===== src/rtl/edge_search_pkg.sv =====
// Shared types for the run-length-qualified edge searcher: scan directions,
// controller states and the default coordinate width.
package edge_search_pkg;

  localparam int unsigned COORD_W_DEF = 10;

  typedef enum logic [1:0] {
    UP    = 2'd0,
    DOWN  = 2'd1,
    LEFT  = 2'd2,
    RIGHT = 2'd3
  } dir_t;

  typedef enum logic [2:0] {
    IDLE = 3'd0,
    LOAD = 3'd1,
    REQ  = 3'd2,
    EVAL = 3'd3,
    DONE = 3'd4
  } state_t;

endpackage


===== src/rtl/scan_walker.sv =====
// Coordinate walker for edge_search_gen: latches the window, places the start
// corner, and steps along scan lines with stride-advanced line wraps.
module scan_walker
  import edge_search_pkg::*;
#(
  parameter int unsigned COORD_W  = COORD_W_DEF,
  parameter int unsigned STRIDE_W = 4
) (
  input  logic                clk,
  input  logic                reset_n,
  input  logic                load,
  input  logic                step,
  input  logic [COORD_W-1:0]  x0,
  input  logic [COORD_W-1:0]  y0,
  input  logic [COORD_W-1:0]  x1,
  input  logic [COORD_W-1:0]  y1,
  input  logic [1:0]          direction,
  input  logic [STRIDE_W-1:0] stride,
  output logic [COORD_W-1:0]  cur_x,
  output logic [COORD_W-1:0]  cur_y,
  output logic                line_wrap,
  output logic                out_of_window
);

  // One spare bit so a major-axis advance past the top of the range is visible.
  localparam int unsigned CW = COORD_W + 1;

  logic [CW-1:0] x_q, y_q;
  logic [CW-1:0] x0_q, y0_q, x1_q, y1_q;
  logic [CW-1:0] stride_q;
  dir_t          dir_q;

  logic [CW-1:0] nx, ny, cx, cy, adv_x, adv_y;

  assign cur_x = x_q[COORD_W-1:0];
  assign cur_y = y_q[COORD_W-1:0];

  always_comb begin
    cx = {1'b0, x0};
    cy = {1'b0, y0};
    if (dir_t'(direction) == LEFT) cx = {1'b0, x1};
    if (dir_t'(direction) == UP)   cy = {1'b0, y1};
  end

  always_comb begin
    adv_x         = x_q + stride_q;
    adv_y         = y_q + stride_q;
    nx            = x_q;
    ny            = y_q;
    line_wrap     = 1'b0;
    out_of_window = 1'b0;
    unique case (dir_q)
      RIGHT: begin
        if (x_q == x1_q) begin
          line_wrap     = 1'b1;
          out_of_window = adv_y > y1_q;
          nx            = x0_q;
          ny            = adv_y;
        end else begin
          nx = x_q + CW'(1);
        end
      end
      LEFT: begin
        if (x_q == x0_q) begin
          line_wrap     = 1'b1;
          out_of_window = adv_y > y1_q;
          nx            = x1_q;
          ny            = adv_y;
        end else begin
          nx = x_q - CW'(1);
        end
      end
      DOWN: begin
        if (y_q == y1_q) begin
          line_wrap     = 1'b1;
          out_of_window = adv_x > x1_q;
          ny            = y0_q;
          nx            = adv_x;
        end else begin
          ny = y_q + CW'(1);
        end
      end
      UP: begin
        if (y_q == y0_q) begin
          line_wrap     = 1'b1;
          out_of_window = adv_x > x1_q;
          ny            = y1_q;
          nx            = adv_x;
        end else begin
          ny = y_q - CW'(1);
        end
      end
    endcase
  end

  always_ff @(posedge clk or negedge reset_n) begin
    if (!reset_n) begin
      x_q      <= '0;
      y_q      <= '0;
      x0_q     <= '0;
      y0_q     <= '0;
      x1_q     <= '0;
      y1_q     <= '0;
      stride_q <= CW'(1);
      dir_q    <= UP;
    end else if (load) begin
      x_q      <= cx;
      y_q      <= cy;
      x0_q     <= {1'b0, x0};
      y0_q     <= {1'b0, y0};
      x1_q     <= {1'b0, x1};
      y1_q     <= {1'b0, y1};
      stride_q <= (stride == '0) ? CW'(1) : CW'(stride);
      dir_q    <= dir_t'(direction);
    end else if (step) begin
      x_q <= nx;
      y_q <= ny;
    end
  end

endmodule


===== src/rtl/edge_search_gen.sv =====
// Run-length-qualified window scanner: fetches one pixel per req/ready
// handshake and reports the first run of min_run target pixels on a scan line.
// Define EDGE_SEARCH_GEN_PIXCOUNT_EN to add the pix_count output.
module edge_search_gen
  import edge_search_pkg::*;
#(
  parameter int unsigned COORD_W  = COORD_W_DEF,
  parameter int unsigned RUN_W    = 4,
  parameter int unsigned STRIDE_W = 4
) (
  input  logic                  clk,
  input  logic                  reset_n,
  input  logic                  start,
  input  logic                  abort,
  input  logic [COORD_W-1:0]    search_x0,
  input  logic [COORD_W-1:0]    search_y0,
  input  logic [COORD_W-1:0]    search_x1,
  input  logic [COORD_W-1:0]    search_y1,
  input  logic [1:0]            direction,
  input  logic                  polarity,
  input  logic [RUN_W-1:0]      min_run,
  input  logic [STRIDE_W-1:0]   stride,
  output logic                  busy,
  output logic                  done,
  output logic                  found,
  output logic [COORD_W-1:0]    found_x,
  output logic [COORD_W-1:0]    found_y,
  output logic [COORD_W-1:0]    pix_x,
  output logic [COORD_W-1:0]    pix_y,
  output logic                  req,
`ifdef EDGE_SEARCH_GEN_PIXCOUNT_EN
  output logic [2*COORD_W-1:0]  pix_count,
`endif
  input  logic                  pix,
  input  logic                  ready
);

  state_t               state_q, state_d;
  logic                 pix_q, pix_d;
  logic                 pol_q, pol_d;
  logic [RUN_W-1:0]     min_q, min_d;
  logic [RUN_W-1:0]     run_q, run_d;
  logic [COORD_W-1:0]   run_x_q, run_x_d, run_y_q, run_y_d;
  logic                 found_q, found_d;
  logic [COORD_W-1:0]   fx_q, fx_d, fy_q, fy_d;

  logic                 load, step, line_wrap, out_of_window;
  logic                 hit, start_run, qualify, empty_win;
  logic [RUN_W-1:0]     run_inc, run_next;

  scan_walker #(
    .COORD_W  (COORD_W),
    .STRIDE_W (STRIDE_W)
  ) u_walker (
    .clk           (clk),
    .reset_n       (reset_n),
    .load          (load),
    .step          (step),
    .x0            (search_x0),
    .y0            (search_y0),
    .x1            (search_x1),
    .y1            (search_y1),
    .direction     (direction),
    .stride        (stride),
    .cur_x         (pix_x),
    .cur_y         (pix_y),
    .line_wrap     (line_wrap),
    .out_of_window (out_of_window)
  );

  assign busy    = (state_q == LOAD) || (state_q == REQ) || (state_q == EVAL);
  assign done    = (state_q == DONE);
  assign req     = (state_q == REQ);
  assign found   = found_q;
  assign found_x = fx_q;
  assign found_y = fy_q;

  assign empty_win = (search_x0 > search_x1) || (search_y0 > search_y1);
  assign hit       = (pix_q == pol_q);
  assign run_inc   = (run_q == '1) ? run_q : run_q + RUN_W'(1);
  assign run_next  = hit ? run_inc : '0;
  assign start_run = hit && (run_q == '0);
  assign qualify   = hit && (run_inc == min_q);

  always_comb begin
    state_d = state_q;
    pix_d   = pix_q;
    pol_d   = pol_q;
    min_d   = min_q;
    run_d   = run_q;
    run_x_d = run_x_q;
    run_y_d = run_y_q;
    found_d = found_q;
    fx_d    = fx_q;
    fy_d    = fy_q;
    load    = 1'b0;
    step    = 1'b0;
    unique case (state_q)
      IDLE, DONE: begin
        if (start) begin
          state_d = LOAD;
          found_d = 1'b0;
          fx_d    = '0;
          fy_d    = '0;
        end
      end
      LOAD: begin
        load    = 1'b1;
        pol_d   = polarity;
        min_d   = (min_run == '0) ? RUN_W'(1) : min_run;
        run_d   = '0;
        if (abort || empty_win) state_d = DONE;
        else                    state_d = REQ;
      end
      REQ: begin
        if (abort) begin
          state_d = DONE;
        end else if (ready) begin
          pix_d   = pix;
          state_d = EVAL;
        end
      end
      EVAL: begin
        if (abort) begin
          state_d = DONE;
        end else if (qualify) begin
          found_d = 1'b1;
          fx_d    = start_run ? pix_x : run_x_q;
          fy_d    = start_run ? pix_y : run_y_q;
          state_d = DONE;
        end else if (out_of_window) begin
          state_d = DONE;
        end else begin
          step    = 1'b1;
          // Runs never span scan lines: a wrap discards the partial run.
          run_d   = line_wrap ? '0 : run_next;
          if (start_run) begin
            run_x_d = pix_x;
            run_y_d = pix_y;
          end
          state_d = REQ;
        end
      end
      default: state_d = IDLE;
    endcase
  end

  always_ff @(posedge clk or negedge reset_n) begin
    if (!reset_n) begin
      state_q <= IDLE;
      pix_q   <= 1'b0;
      pol_q   <= 1'b0;
      min_q   <= RUN_W'(1);
      run_q   <= '0;
      run_x_q <= '0;
      run_y_q <= '0;
      found_q <= 1'b0;
      fx_q    <= '0;
      fy_q    <= '0;
    end else begin
      state_q <= state_d;
      pix_q   <= pix_d;
      pol_q   <= pol_d;
      min_q   <= min_d;
      run_q   <= run_d;
      run_x_q <= run_x_d;
      run_y_q <= run_y_d;
      found_q <= found_d;
      fx_q    <= fx_d;
      fy_q    <= fy_d;
    end
  end

`ifdef EDGE_SEARCH_GEN_PIXCOUNT_EN
  logic [2*COORD_W-1:0] cnt_q;

  assign pix_count = cnt_q;

  always_ff @(posedge clk or negedge reset_n) begin
    if (!reset_n) begin
      cnt_q <= '0;
    end else if (state_q == LOAD) begin
      cnt_q <= '0;
    end else if (state_q == EVAL) begin
      cnt_q <= cnt_q + 1'b1;
    end
  end
`endif

endmodule


===== config.mk =====
export PLATFORM = ihp-sg13g2
export DESIGN_NAME = edge_search_gen
export DESIGN_NICKNAME = d
export VERILOG_FILES = /design/src/rtl/edge_search_pkg.sv /design/src/rtl/scan_walker.sv /design/src/rtl/edge_search_gen.sv
export SDC_FILE = /design/constraint.sdc
export NUM_CORES = 1
export LEC_CHECK = 0
export ABC_AREA = 1
export BUFFER_PORTS_ARGS = -buffer_cell sg13g2_buf_2
export CORE_ASPECT_RATIO = 1.25
export CORE_MARGIN = 17
export CORE_UTILIZATION = 50
export CTS_CLUSTER_SIZE = 8
export DETAILED_ROUTE_END_ITERATION = 8
export PLACE_DENSITY = 0.7
export SYNTH_ARGS = -nofsm -noshare
export SYNTH_HDL_FRONTEND = slang
export SYNTH_HIERARCHICAL = 1
export SYNTH_SLANG_ARGS = --single-unit
export TNS_END_PERCENT = 10

===== constraint.sdc =====
create_clock -name clk -period 4 [get_ports clk]
set_input_delay 0.8 -clock clk [delete_from_list [all_inputs] [get_ports clk]]
set_output_delay 0.8 -clock clk [all_outputs]
set_load 0.005 [all_outputs]

===== ihp-sg13g2_excerpts/config.mk =====
# Excerpt of ihp-sg13g2/config.mk
# A value set with ?= is a default, which the design's own settings replace.
export DONT_USE_CELLS += \
sg13g2_lgcp_1 \
sg13g2_sighold \
sg13g2_slgcp_1 \
sg13g2_dfrbp_2
export IO_PLACER_V ?= Metal2
export IO_PLACER_H ?= Metal3
export CORE_MARGIN ?= 17.5
export PLACE_DENSITY ?= 0.65
export MIN_ROUTING_LAYER    ?= Metal2
export MAX_ROUTING_LAYER    ?= Metal5

===== ihp-sg13g2_excerpts/tech.lef =====
# Excerpt of ihp-sg13g2/lef/sg13g2_tech.lef
LAYER Metal2
  TYPE ROUTING ;
  DIRECTION VERTICAL ;
  PITCH 0.48 ;
  WIDTH 0.20 ;
END Metal2
LAYER Metal3
  TYPE ROUTING ;
  DIRECTION HORIZONTAL ;
  PITCH 0.42 ;
  WIDTH 0.20 ;
END Metal3
LAYER Metal4
  TYPE ROUTING ;
  DIRECTION VERTICAL ;
  PITCH 0.48 ;
  WIDTH 0.20 ;
END Metal4
LAYER Metal5
  TYPE ROUTING ;
  DIRECTION HORIZONTAL ;
  PITCH 0.42 ;
  WIDTH 0.20 ;
END Metal5
# Excerpt of ihp-sg13g2/lef/sg13g2_stdcell.lef
SITE CoreSite
  CLASS CORE ;
  SIZE 0.48 BY 3.78 ;
END CoreSite

===== ihp-sg13g2_excerpts/setRC.tcl =====
# Excerpt of ihp-sg13g2/setRC.tcl
# kohm/um and pF/um, for estimates until the routed wires are extracted.
set_layer_rc -layer Metal2 -resistance 2.53519E-03 -capacitance 1.69121E-04
set_layer_rc -layer Metal3 -resistance 1.54329E-03 -capacitance 1.82832E-04
set_layer_rc -layer Metal4 -resistance 6.31424E-04 -capacitance 1.66454E-04
set_layer_rc -layer Metal5 -resistance 6.84051E-04 -capacitance 8.57431E-05
set_wire_rc -signal -resistance 2.07259E-03 -capacitance 1.73072E-04
set_wire_rc -clock -resistance 2.48603E-03 -capacitance 1.44812E-04

===== ihp-sg13g2_excerpts/cells.lib =====
/* Excerpt of the cell library that the flow read, with its values unchanged. Cells: for some kinds
   of gate, the type with the most total area after synthesis of the first run. It also covers part
   of the worst setup path after synthesis of the first run. Some of that path's arcs have their
   delay table, with only the index points near the path's slews and loads. Where several tables fit
   an arc's edges, the slowest sets its delay; tables that set no delay on this path are left out.
   Further tables are examples, with their first few index points only. Everything else is left out.
   */
/* ihp-sg13g2/lib/sg13g2_stdcell_typ_1p20V_25C.lib */
library (sg13g2_stdcell_typ_1p20V_25C) {
  delay_model : table_lookup;
  capacitive_load_unit (1,pf);
  leakage_power_unit : "1pW";
  time_unit : "1ns";
  voltage_unit : "1V";
  input_threshold_pct_fall : 50;
  input_threshold_pct_rise : 50;
  nom_temperature : 25;
  nom_voltage : 1.2;
  output_threshold_pct_fall : 50;
  output_threshold_pct_rise : 50;
  slew_lower_threshold_pct_fall : 20;
  slew_lower_threshold_pct_rise : 20;
  slew_upper_threshold_pct_fall : 80;
  slew_upper_threshold_pct_rise : 80;
  operating_conditions (sg13g2_stdcell_typ_1p20V_25C) {
    process : 1;
    temperature : 25;
    voltage : 1.2;
  }
  lu_table_template (TIMING_DELAY_7x7ds1) {
    variable_1 : input_net_transition;
    variable_2 : total_output_net_capacitance;
  }
  power_lut_template (passive_POWER_7x1ds1) {
    variable_1 : input_transition_time;
  }
  cell (sg13g2_a22oi_1) {
    area : 10.8486;
    pin (Y) {
      direction : "output";
      function : "!((A1*A2)+(B1*B2))";
      timing () {
        related_pin : "B2";
        timing_sense : negative_unate;
        timing_type : combinational;
        when : "(A1 * !A2)";
        cell_fall (TIMING_DELAY_7x7ds1) {
          index_1 ("0.0186, 0.0966");
          index_2 ("0.001, 0.0234, 0.039");
          values ( \
            "0.0346027, 0.128508, 0.192537", \
            "0.0598503, 0.170419, 0.23514" \
          );
        }
      }
    }
    pin (A1) {
      direction : "input";
      capacitance : 0.00310361;
      rise_capacitance : 0.00308057;
      fall_capacitance : 0.00312665;
    }
    pin (A2) {
      direction : "input";
      capacitance : 0.00309569;
      rise_capacitance : 0.00314706;
      fall_capacitance : 0.00304433;
    }
    pin (B1) {
      direction : "input";
      capacitance : 0.00303787;
      rise_capacitance : 0.00317505;
      fall_capacitance : 0.0029007;
    }
    pin (B2) {
      direction : "input";
      capacitance : 0.00301539;
      rise_capacitance : 0.00307879;
      fall_capacitance : 0.002952;
    }
  }
  cell (sg13g2_and2_1) {
    area : 9.072;
    pin (X) {
      direction : "output";
      function : "(A*B)";
      timing () {
        related_pin : "A";
        timing_sense : positive_unate;
        timing_type : combinational;
        cell_fall (TIMING_DELAY_7x7ds1) {
          index_1 ("0.0186, 0.0966");
          index_2 ("0.001, 0.0234");
          values ( \
            "0.0563805, 0.112298", \
            "0.0899375, 0.147249" \
          );
        }
      }
    }
    pin (A) {
      direction : "input";
      capacitance : 0.00254256;
      rise_capacitance : 0.00254437;
      fall_capacitance : 0.00254074;
    }
    pin (B) {
      direction : "input";
      capacitance : 0.00253612;
      rise_capacitance : 0.0025895;
      fall_capacitance : 0.00248274;
    }
  }
  cell (sg13g2_buf_16) {
    area : 45.36;
    pin (X) {
      direction : "output";
      function : "A";
      timing () {
        related_pin : "A";
        timing_sense : positive_unate;
        timing_type : combinational;
        cell_rise (TIMING_DELAY_7x7ds1) {
          index_1 ("0.0186, 0.0966, 0.174");
          index_2 ("0.001, 0.3744");
          values ( \
            "0.0559696, 0.129942", \
            "0.09361, 0.168776", \
            "0.118026, 0.195208" \
          );
        }
      }
    }
    pin (A) {
      direction : "input";
      capacitance : 0.0170499;
      rise_capacitance : 0.0173358;
      fall_capacitance : 0.016764;
    }
  }
  cell (sg13g2_dfrbpq_1) {
    area : 48.9888;
    cell_leakage_power : 510.516;
    pin (Q) {
      direction : "output";
      function : "IQ";
      timing () {
        related_pin : "CLK";
        timing_sense : non_unate;
        timing_type : rising_edge;
        cell_rise (TIMING_DELAY_7x7ds1) {
          index_1 ("0.0186, 0.0966");
          index_2 ("0.001, 0.0234, 0.039");
          values ( \
            "0.156312, 0.221556, 0.264872", \
            "0.193883, 0.259702, 0.303134" \
          );
        }
      }
    }
    pin (CLK) {
      direction : "input";
      capacitance : 0.00276968;
      rise_capacitance : 0.00296935;
      fall_capacitance : 0.00253673;
      internal_power () {
        rise_power (passive_POWER_7x1ds1) {
          index_1 ("0.0186, 0.0966, 0.174");
          values ( \
            "0.0110468, 0.0106605, 0.0106869" \
          );
        }
      }
    }
    pin (D) {
      direction : "input";
      capacitance : 0.00141962;
      rise_capacitance : 0.00140953;
      fall_capacitance : 0.00142972;
    }
    pin (RESET_B) {
      direction : "input";
      capacitance : 0.00508666;
      rise_capacitance : 0.00509659;
      fall_capacitance : 0.00507838;
    }
    ff (IQ,IQN) {
      clear : "RESET_B'";
      clocked_on : "CLK";
      next_state : "D";
    }
  }
  cell (sg13g2_nand2_1) {
    area : 7.2576;
    cell_leakage_power : 81.2456;
    pin (Y) {
      direction : "output";
      function : "!(A*B)";
    }
    pin (A) {
      direction : "input";
      capacitance : 0.00288593;
      rise_capacitance : 0.00292764;
      fall_capacitance : 0.00284422;
    }
    pin (B) {
      direction : "input";
      capacitance : 0.00297812;
      rise_capacitance : 0.00309603;
      fall_capacitance : 0.0028602;
    }
  }
  cell (sg13g2_nand4_1) {
    area : 10.8864;
    pin (Y) {
      direction : "output";
      function : "!(A*B*C*D)";
      timing () {
        related_pin : "A";
        timing_sense : negative_unate;
        timing_type : combinational;
        cell_fall (TIMING_DELAY_7x7ds1) {
          index_1 ("0.0186, 0.0966");
          index_2 ("0.001, 0.0234, 0.039");
          values ( \
            "0.0571422, 0.23621, 0.358715", \
            "0.0832838, 0.269501, 0.392465" \
          );
        }
      }
    }
    pin (A) {
      direction : "input";
      capacitance : 0.00287103;
      rise_capacitance : 0.00290247;
      fall_capacitance : 0.00283958;
    }
    pin (B) {
      direction : "input";
      capacitance : 0.00301034;
      rise_capacitance : 0.00310698;
      fall_capacitance : 0.00291369;
    }
    pin (C) {
      direction : "input";
      capacitance : 0.00302907;
      rise_capacitance : 0.00313842;
      fall_capacitance : 0.00291972;
    }
    pin (D) {
      direction : "input";
      capacitance : 0.00299934;
      rise_capacitance : 0.00312127;
      fall_capacitance : 0.00287742;
    }
  }
  cell (sg13g2_nor2_1) {
    area : 7.2576;
    cell_leakage_power : 82.9235;
    pin (Y) {
      direction : "output";
      function : "!(A+B)";
    }
    pin (A) {
      direction : "input";
      capacitance : 0.00304068;
      rise_capacitance : 0.00301218;
      fall_capacitance : 0.00306918;
    }
    pin (B) {
      direction : "input";
      capacitance : 0.00291906;
      rise_capacitance : 0.00299277;
      fall_capacitance : 0.00284534;
    }
  }
  cell (sg13g2_nor2_2) {
    area : 10.8864;
    pin (Y) {
      direction : "output";
      function : "!(A+B)";
      timing () {
        related_pin : "B";
        timing_sense : negative_unate;
        timing_type : combinational;
        cell_rise (TIMING_DELAY_7x7ds1) {
          index_1 ("0.0186, 0.0966, 0.174, 0.3294");
          index_2 ("0.001, 0.0234, 0.039, 0.0648, 0.108");
          values ( \
            "0.0310609, 0.0993172, 0.144975, 0.219761, 0.344584", \
            "0.0515849, 0.133242, 0.179925, 0.255235, 0.380412", \
            "0.062146, 0.161613, 0.212425, 0.289809, 0.415365", \
            "0.0767924, 0.204997, 0.266687, 0.354271, 0.486423" \
          );
        }
      }
    }
    pin (A) {
      direction : "input";
      capacitance : 0.00580332;
      rise_capacitance : 0.0057576;
      fall_capacitance : 0.00584904;
    }
    pin (B) {
      direction : "input";
      capacitance : 0.00560432;
      rise_capacitance : 0.00575112;
      fall_capacitance : 0.00545751;
    }
  }
  cell (sg13g2_o21ai_1) {
    area : 9.072;
    cell_leakage_power : 126.64;
    pin (Y) {
      direction : "output";
      function : "!((A1+A2)*B1)";
    }
    pin (A1) {
      direction : "input";
      capacitance : 0.00337155;
      rise_capacitance : 0.00346418;
      fall_capacitance : 0.00327892;
    }
    pin (A2) {
      direction : "input";
      capacitance : 0.0033406;
      rise_capacitance : 0.00352754;
      fall_capacitance : 0.00315366;
    }
    pin (B1) {
      direction : "input";
      capacitance : 0.00320963;
      rise_capacitance : 0.00329962;
      fall_capacitance : 0.00311964;
    }
  }
  cell (sg13g2_xnor2_1) {
    area : 14.5152;
    pin (Y) {
      direction : "output";
      function : "!(A^B)";
      timing () {
        related_pin : "B";
        timing_sense : non_unate;
        timing_type : combinational;
        cell_rise (TIMING_DELAY_7x7ds1) {
          index_1 ("0.0966, 0.174");
          index_2 ("0.001, 0.0234");
          values ( \
            "0.0754391, 0.216223", \
            "0.0931871, 0.250497" \
          );
        }
      }
    }
    pin (A) {
      direction : "input";
      capacitance : 0.00562179;
      rise_capacitance : 0.00565498;
      fall_capacitance : 0.0055886;
    }
    pin (B) {
      direction : "input";
      capacitance : 0.00508831;
      rise_capacitance : 0.00510961;
      fall_capacitance : 0.00506701;
    }
  }
}

# The excerpt's cells in the synthesized netlist of the first run
[synth_cell_usage]
columns = ["cell", "n", "area_um2"]
rows = [
  ["dfrbpq_1", 122, 5976.6],
  ["nand2_1", 304, 2206.3],
  ["o21ai_1", 129, 1170.3],
  ["nor2_1", 128, 929.0],
  ["xnor2_1", 27, 391.9],
  ["a22oi_1", 26, 282.1],
  ["nor2_2", 22, 239.5],
  ["nand4_1", 15, 163.3],
  ["buf_16", 2, 90.7],
  ["and2_1", 3, 27.2],
  ["types not in the excerpt (23)", 521, 4695.7],
  ["all cells", 1299, 16172.6],
]

# Worst setup path after synthesis of the first run, arc by arc
# No wires, ideal clock.
[synth_launch]
kind = "reg-to-reg"
launch_clock_arrival_ns = 0.0000
[synth_arcs]
columns = ["cell", "arc", "edge_in_out", "input_slew_ns", "load_cap_pF", "cell_delay_ns", "t_out_ns"]
rows = [
  ["dfrbpq_1", "CLK->Q", "rise->rise", 0.0000, 0.0196, 0.2015, 0.2015],
  ["buf_16", "A->X", "rise->rise", 0.0886, 0.0262, 0.0948, 0.2963],
  ["xor2_1", "B->X", "rise->rise", 0.0238, 0.0145, 0.1546, 0.4510],
  ["nand2_2", "B->Y", "rise->fall", 0.1492, 0.0114, 0.0948, 0.5458],
  ["nand3_1", "A->Y", "fall->rise", 0.0596, 0.0088, 0.0636, 0.6094],
  ["nand4_1", "A->Y", "rise->fall", 0.0640, 0.0134, 0.1737, 0.7830],
  ["nor2_2", "B->Y", "fall->rise", 0.1829, 0.0088, 0.0980, 0.8810],
  ["nand4_1", "A->Y", "rise->fall", 0.0811, 0.0105, 0.1568, 1.0378],
  ["xnor2_1", "B->Y", "fall->rise", 0.1558, 0.0058, 0.1220, 1.1598],
  ["nor2b_1", "B_N->Y", "rise->rise", 0.0990, 0.0060, 0.1352, 1.2950],
  ["nand2_2", "B->Y", "rise->fall", 0.0699, 0.0055, 0.0598, 1.3548],
  ["nand2_2", "A->Y", "fall->rise", 0.0341, 0.0060, 0.0318, 1.3867],
  ["nand2_2", "B->Y", "rise->fall", 0.0285, 0.0028, 0.0406, 1.4273],
  ["nor2_1", "B->Y", "fall->rise", 0.0259, 0.0090, 0.0856, 1.5129],
  ["nand2_2", "B->Y", "rise->fall", 0.0930, 0.0085, 0.0746, 1.5876],
  ["nor2_2", "B->Y", "fall->rise", 0.0448, 0.0408, 0.1618, 1.7494],
  ["buf_8", "A->X", "rise->rise", 0.1841, 0.0380, 0.1357, 1.8851],
  ["nand3_1", "B->Y", "rise->fall", 0.0395, 0.0080, 0.1032, 1.9884],
  ["and2_1", "A->X", "fall->fall", 0.0956, 0.0082, 0.1080, 2.0964],
  ["buf_2", "A->X", "fall->fall", 0.0378, 0.0288, 0.1076, 2.2040],
  ["nor2b_1", "A->Y", "fall->rise", 0.0564, 0.0031, 0.0593, 2.2633],
  ["a22oi_1", "B2->Y", "rise->fall", 0.0517, 0.0014, 0.0473, 2.3106],
]
[synth_capture]
t_arrival_ns = 2.3106
t_required_ns = 3.8712
slack_ns = 1.5607

==> impl_metrics.toml, run 1 <==
[clocking]
clock_latency_ps = 370
postCtsSetupRepairBufs = 0
cts_hold_buffers = 0
cts_resized = 0
cts_buffers = 49
cts_num_sinks = 122
cts.path.max_buffers = 3
cts_tree = "built"
clock-root-buffer = "buf_8"
htree_levels = 5
clkTransAtPathRegs_ps = 30

[power]
finalPower_mw = 6.85
p_leak_nw = 909
p_per_area_nw_per_um2 = 373
ir_drop_uv = 5830

[floorplanning]
start_util_pct = 51.3
die_y_um = 235
dieArea_um2 = 45800
tapCellCount = 0
pin_count = 101
die_w_um = 195
rows = 52
core_area_um2 = 31500

[layout]
drive_above_1_share_pct = 14.3
diodes = 0
nets = 1517
final_area_um2 = 18400
final_util_pct = 58.3
area_delta_synth_final_pct = 13.6

[route]
drt_iter0_markers = 453
wl_per_cell_um = 24.8
ant_nets = 0
drc = 0
drt_wl_total_um = 36300
vias = 8827
drt-pass1-iter-count = 4
vias_per_cell = 6.03

[timing]
fmax_mhz = 356
finalMaxSlewViolations = 0
drv_fanout = 1
finalSetupViolCount = 0
period_share_pct = 70.2
worst_pin_slew_ps = 374
finalCriticalPeriod_ps = 2810
maxSlewHeadroom_pct = 85.1
hold_ws_ps = 282
finalSetupTns_ps = 0
hold_viol = 0
grt_setup_unrepaired = "no"
clock-skew-final_ps = 13.2

[worst_setup_path]
endpoint_kind = "register"
cpPeakStageDelay_ps = 240
cp_max_fo = 8
reg2reg_setup_slack_ps = 1190
arrival_ps = 3040
cp_common_cell = "nand2_2"
cpLargestDelayFamily = "simple AND/OR/NAND/NOR gates"
worstSetupStartpointType = "register"
critPathSlowestCell = "dfrbpq_1"
critPathBufInv = 4
critPathKind = "reg2reg"
path_cells = "nand2_2 > o21ai_1 > nand2_2 > nand2_2 > nand2_2 > nand2_2 > nand4_1 > nor2_2 > nand3_1 > nand2_1 > inv_1 > a21oi_1 > nand2_1 > nand2_1 > nand2_2 > nor2_1 > nand2_2 > nor2_2 > buf_1 > buf_1 > buf_1 > nand2_1 > o21ai_1"
required_ps = 4230

[place]
dp_hpwl_um = 29000
gp_congestion = 0.531
port_buffers = 100
placed_area_um2 = 16800

[logic_synthesis]
ys_seq_area_share_pct = 37.0
synth_top_cell_by_area = "dfrbpq_1"
synth_common_cells = "nand2_1, inv_1, o21ai_1"
synth_cells = 1299
yosys.cell_types.count = 33
synth_flop_cell = "dfrbpq_1"
syn-num-nets = 1356
synth.most_common_cell = "nand2_1"
ys_warn_count = 4
synthTopCellsByArea = "dfrbpq_1, nand2_1, o21ai_1"
postSynthRegisterBits = 122
syn-cell-area_um2 = 16200
yosysTopAreaCellShare_pct = 37.0
synth.avg_cell_area_um2 = 12.5

[global_route]
grt_pass1_vias = 8722
use_metal3_pct = 18.0
grt.metal2_usage_pct = 24.5
antenna_found_initial = 0
grt_overflow = 0
grt.total_usage_pct = 10.5
metal4_usage_pct = 0.304
grt_start_max_net_pins = 17
grt_first_pass_wirelength_um = 56100
top_usage_layer = "Metal2"

[run]
cap_violations = 0

[run_status]
violations = "max-fanout violations"
status = "complete, but fails checks"

[min_path]
hold_class = "reg2reg"
## sequential cells by signal (all words and copies together), names as in the netlist
name / count
u_walker/x_q: 11
u_walker/y_q: 11
found_x: 10
found_y: 10
run_x_q: 10
run_y_q: 10
u_walker/x0_q: 10
u_walker/x1_q: 10
u_walker/y0_q: 10
u_walker/y1_q: 10
min_q: 4
run_q: 4
u_walker/stride_q: 4
state_q: 3
u_walker/dir_q: 2
found: 1
pix_q: 1
pol_q: 1
## metal layers
layer   vias up  wire length, um  part of all wire [%]
Metal1     4576                -                     -
Metal2     3943            16800                    46
Metal3      296            17300                    48
Metal4       12             2080                   5.7
Metal5        -               42                  0.12
## cells by family after synthesis
kind of cell / synth area share [%]
muxes: 1.91
and+or+nand+nor: 33.4
xor gates and xnor gates: 4.13
buffers and inverters: 10.4
DFF: 37.0
AOI/OAI and AO/OA: 13.2
## metrics by stage
| step | worst slack (ps) | instances |
|---|---|---|
| 6_report | 1190 | 1464 |
| 5_1_grt | 893 | 1464 |
| 4_1_cts | 1220 | 1464 |
| 3_5_place_dp | 1220 | 1409 |
| 3_3_place_gp | 1310 | 1409 |
| 2_1_floorplan | 1560 | 1299 |
## worst register-to-register path: stages, from the launching register on
cell and delay [ps]:
dfrbpq_1 240, nand2_2 90, o21ai_1 180, nand2_2 100, nand2_2 40, nand2_2 80
nand2_2 60, nand4_1 200, nor2_2 110, nand3_1 150, nand2_1 110, inv_1 60
a21oi_1 80, nand2_1 90, nand2_1 50, nand2_2 50, nor2_1 100, nand2_2 80
nor2_2 80, buf_1 180, buf_1 200, buf_1 220, nand2_1 90, o21ai_1 50
## final timing paths
check,cells past startpoint,to,start
setup / recovery,23,run_x_q[5],u_walker/x_q[0]
hold / removal,2,found_x[4],found_x[4]
setup reg to reg,23,run_x_q[5],u_walker/x_q[0]
hold reg to reg,2,found_x[4],found_x[4]
max in group asynchronous,5,u_walker/y0_q[3],reset_n
min in group asynchronous,1,u_walker/y_q[10],reset_n
## area by class of cell
class,instances,area [um^2]
inverter,147,806
multi-input combinational,953,8510
sequential,122,5980
clock buffer,49,1500
timing repair buffer,187,1540
clock inverter,6,32.7
fill,1855,13100
## cell usage in the layout (no fill, tap or decap), types with 19 or more instances in the layout
| master | n |
|---|---|
| inv_1 | 150 |
| buf_8 | 33 |
| nor2_1 | 128 |
| xor2_1 | 19 |
| xnor2_1 | 27 |
| nand3_1 | 74 |
| nand2_2 | 31 |
| nor2_2 | 22 |
| buf_2 | 100 |
| a22oi_1 | 26 |
| a21oi_1 | 65 |
| dfrbpq_1 | 122 |
| nand2_1 | 304 |
| buf_1 | 87 |
| nand2b_1 | 40 |
| o21ai_1 | 129 |
| nor2b_1 | 21 |
## power by group
| group | switching [mW] | internal (mW) | total [mW] |
|---|---|---|---|
| logic | 1.64 | 0.942 | 2.58 |
| registers | 0.289 | 2.31 | 2.60 |
| clock network | 0.482 | 1.19 | 1.67 |
| total | 2.41 | 4.44 | 6.85 |
Power figures use the tool's default switching activity.
==> run 2: changes to the inputs <==
==> constraint.sdc (replaced) <==
create_clock -name clk -period 2.76 [get_ports clk]
set_input_delay 0.552 -clock clk [delete_from_list [all_inputs] [get_ports clk]]
set_output_delay 0.552 -clock clk [all_outputs]
set_load 0.005 [all_outputs]
==> run 2 against run 1 <==
Net effect: highest routed layer unchanged; sequential share of layout area fell by 0.40 points; largest power group is now combinational cells; the flow still finishes with violations (max-fanout violations); global-route usage is essentially flat; critical path depth is 4 higher; clock skew down 5.6 ps; first-iteration DRC count is 22% higher; count of clock-buffer cells in the layout did not move; via count grew 2.1%; hold slack improved by 1.5 ps.
==> impl_metrics.toml, run 2 (synthesis gave the netlist of run 1 again) <==
[timing]
period_share_pct = 91.9
finalSetupTns_ps = 0
finalMaxSlewViolations = 0
hold_viol = 0
finalSetupViolCount = 0
fin_ws_ps = 224
finalCriticalPeriod_ps = 2540
maxSlewHeadroom_pct = 85.0
drv_fanout = 1
fmax_mhz = 394
worst_pin_slew_ps = 377
clock-skew-final_ps = 7.59

[layout]
final_util_pct = 59.0
final_common_cell = "nand2_1"
mostFrequentLayoutCells = "nand2_1, inv_1, o21ai_1"
drive_above_1_share_pct = 15.2
final_cells = 1490
area_delta_synth_final_pct = 15.0
diodes = 0
largestRegisters = "u_walker/x_q (11), u_walker/y_q (11)"
seq_area_um2 = 5980
multi_input_area_um2 = 8530
fill_cells = 1806
nets = 1543

[min_path]
hold_class = "reg2reg"
hold_start = "found_x[7]"
worstHoldPathCells = 2
whs_endpoint = "found_x[7]"

[worst_setup_path]
arrival_ps = 2770
reg2reg_setup_slack_ps = 220
critPathKind = "reg2reg"
worstSetupStartpointType = "register"
r2r-start = "u_walker/stride_q[0]"
cp_common_cell = "nand2_2"
reg2reg_to = "run_x_q[6]"
cp_max_fo = 8
cpPeakStageDelay_ps = 220
critPathSlowestCell = "dfrbpq_1"
required_ps = 3000
cp.depth = 27
critPathBufInv = 6
r2r_cells = 27
endpoint_kind = "register"
cpLargestDelayFamily = "simple AND/OR/NAND/NOR gates"

[route]
wl_metal4_um = 1820
drt_wl_total_um = 36500
ant_nets = 0
vias_per_cell = 6.05
drt-pass1-iter-count = 4
drc = 0
wl_metal2_um = 17700
wl_per_cell_um = 24.5
drt_iter0_markers = 551
vias = 9011
dr_wl_metal3_um = 17000

[power]
ir_drop_uv = 13800
p_leak_nw = 903
p_per_area_nw_per_um2 = 538

[floorplanning]
die_w_um = 195
rows = 52
pin_count = 101
die_y_um = 235
tapCellCount = 0
core_area_um2 = 31500
dieArea_um2 = 45800
start_util_pct = 51.3

[global_route]
grt_first_pass_wirelength_um = 56200
grt_pass1_vias = 8659
antenna_found_initial = 0
grt_start_max_net_pins = 17
grt_overflow = 0
grt.total_usage_pct = 10.5

[place]
gp_congestion = 0.518
placed_cells = 1426
dp_hpwl_um = 29000
dpl_worst_slack_ps = 82.8
port_buffers = 100

[clocking]
cts_buffers = 49
clock_latency_ps = 370
clock-root-buffer = "buf_8"
cts.path.max_buffers = 3
htree_levels = 5
clkTransAtPathRegs_ps = 20
cts_tree = "built"
cts_num_sinks = 122

[run_status]
status = "complete, but fails checks"
violations = "max-fanout violations"

[run]
cap_violations = 0
run 2: cell types whose count changed in the layout (fill, tap and decap cells not counted):
cell / delta
and2_1: -1
and2_2: +1
buf_1: +16
buf_2: +9
buf_4: +1
dfrbpq_1: -1
dfrbpq_2: +1
inv_1: -1
inv_2: +1
nand2_1: -2
nand2_2: +2
nor2_1: -2
nor2_2: +2
run 2: where the power goes:
group	total [mW]	switching [mW]	internal [mW]
logic	3.81	2.40	1.41
clock network	2.43	0.703	1.72
registers	3.77	0.411	3.36
total	10.0	3.52	6.48
run 2: routing by layer:
metal / vias up / part of all wire (%) / global-route usage [%]
Metal4: 4 / 5.0 / 0.333
Metal1: 4633 / - / -
Metal5: - / 0.10 / 0
Metal2: 4041 / 48 / 25.4
Metal3: 333 / 47 / 17.4
run 2: cell type report:
type,count,share of cell area (%)
Timing Repair Buffer,213,9.41
Clock inverter,6,0.176
Inverter,147,4.34
Multi-Input combinational cell,953,45.9
Clock buffer,49,8.08
Sequential cell,122,32.1
run 2: through the flow:
stage / cell area (um^2) / total power, mW / hold WS [ps]
floorplan: 16200 / 6.55 / 275
global placement: 17000 / 7.43 / 276
detailed placement: 17000 / 7.48 / 280
CTS: 18500 / 9.94 / 287
global route: 18600 / 10.6 / 298
finish: 18600 / 10.0 / 284
run 2: worst max-delay path by stage:
stage / endpoint / slack [ps] / startpoint
3_5_place_dp: run_x_q[5] / 80 / u_walker/stride_q[1]
2_1_floorplan: u_walker/y_q[8] / 320 / u_walker/y_q[2]
3_3_place_gp: run_x_q[5] / 190 / u_walker/stride_q[1]
5_1_grt: u_walker/y_q[3] / -20 / u_walker/stride_q[0]
4_1_cts: run_x_q[6] / 60 / u_walker/stride_q[1]
6_report: run_x_q[6] / 220 / u_walker/stride_q[0]
run 2: worst reg2reg max path: cells and delay by family, from the launching register on:
family / cells / stage delay, ps
and+or+nand+nor: 18 / 1260
DFF: 1 / 220
buffers and inverters: 6 / 680
AOI/OAI and AO/OA: 3 / 240
run 2: repair_timing:
| item | 4_1_cts | 5_1_grt |
|---|---|---|
| setup endpoints to repair | 0 | 37 |
| gates resized for setup | 0 | 13 |
| hold buffers | 0 | 0 |
| setup buffers | 0 | 9 |
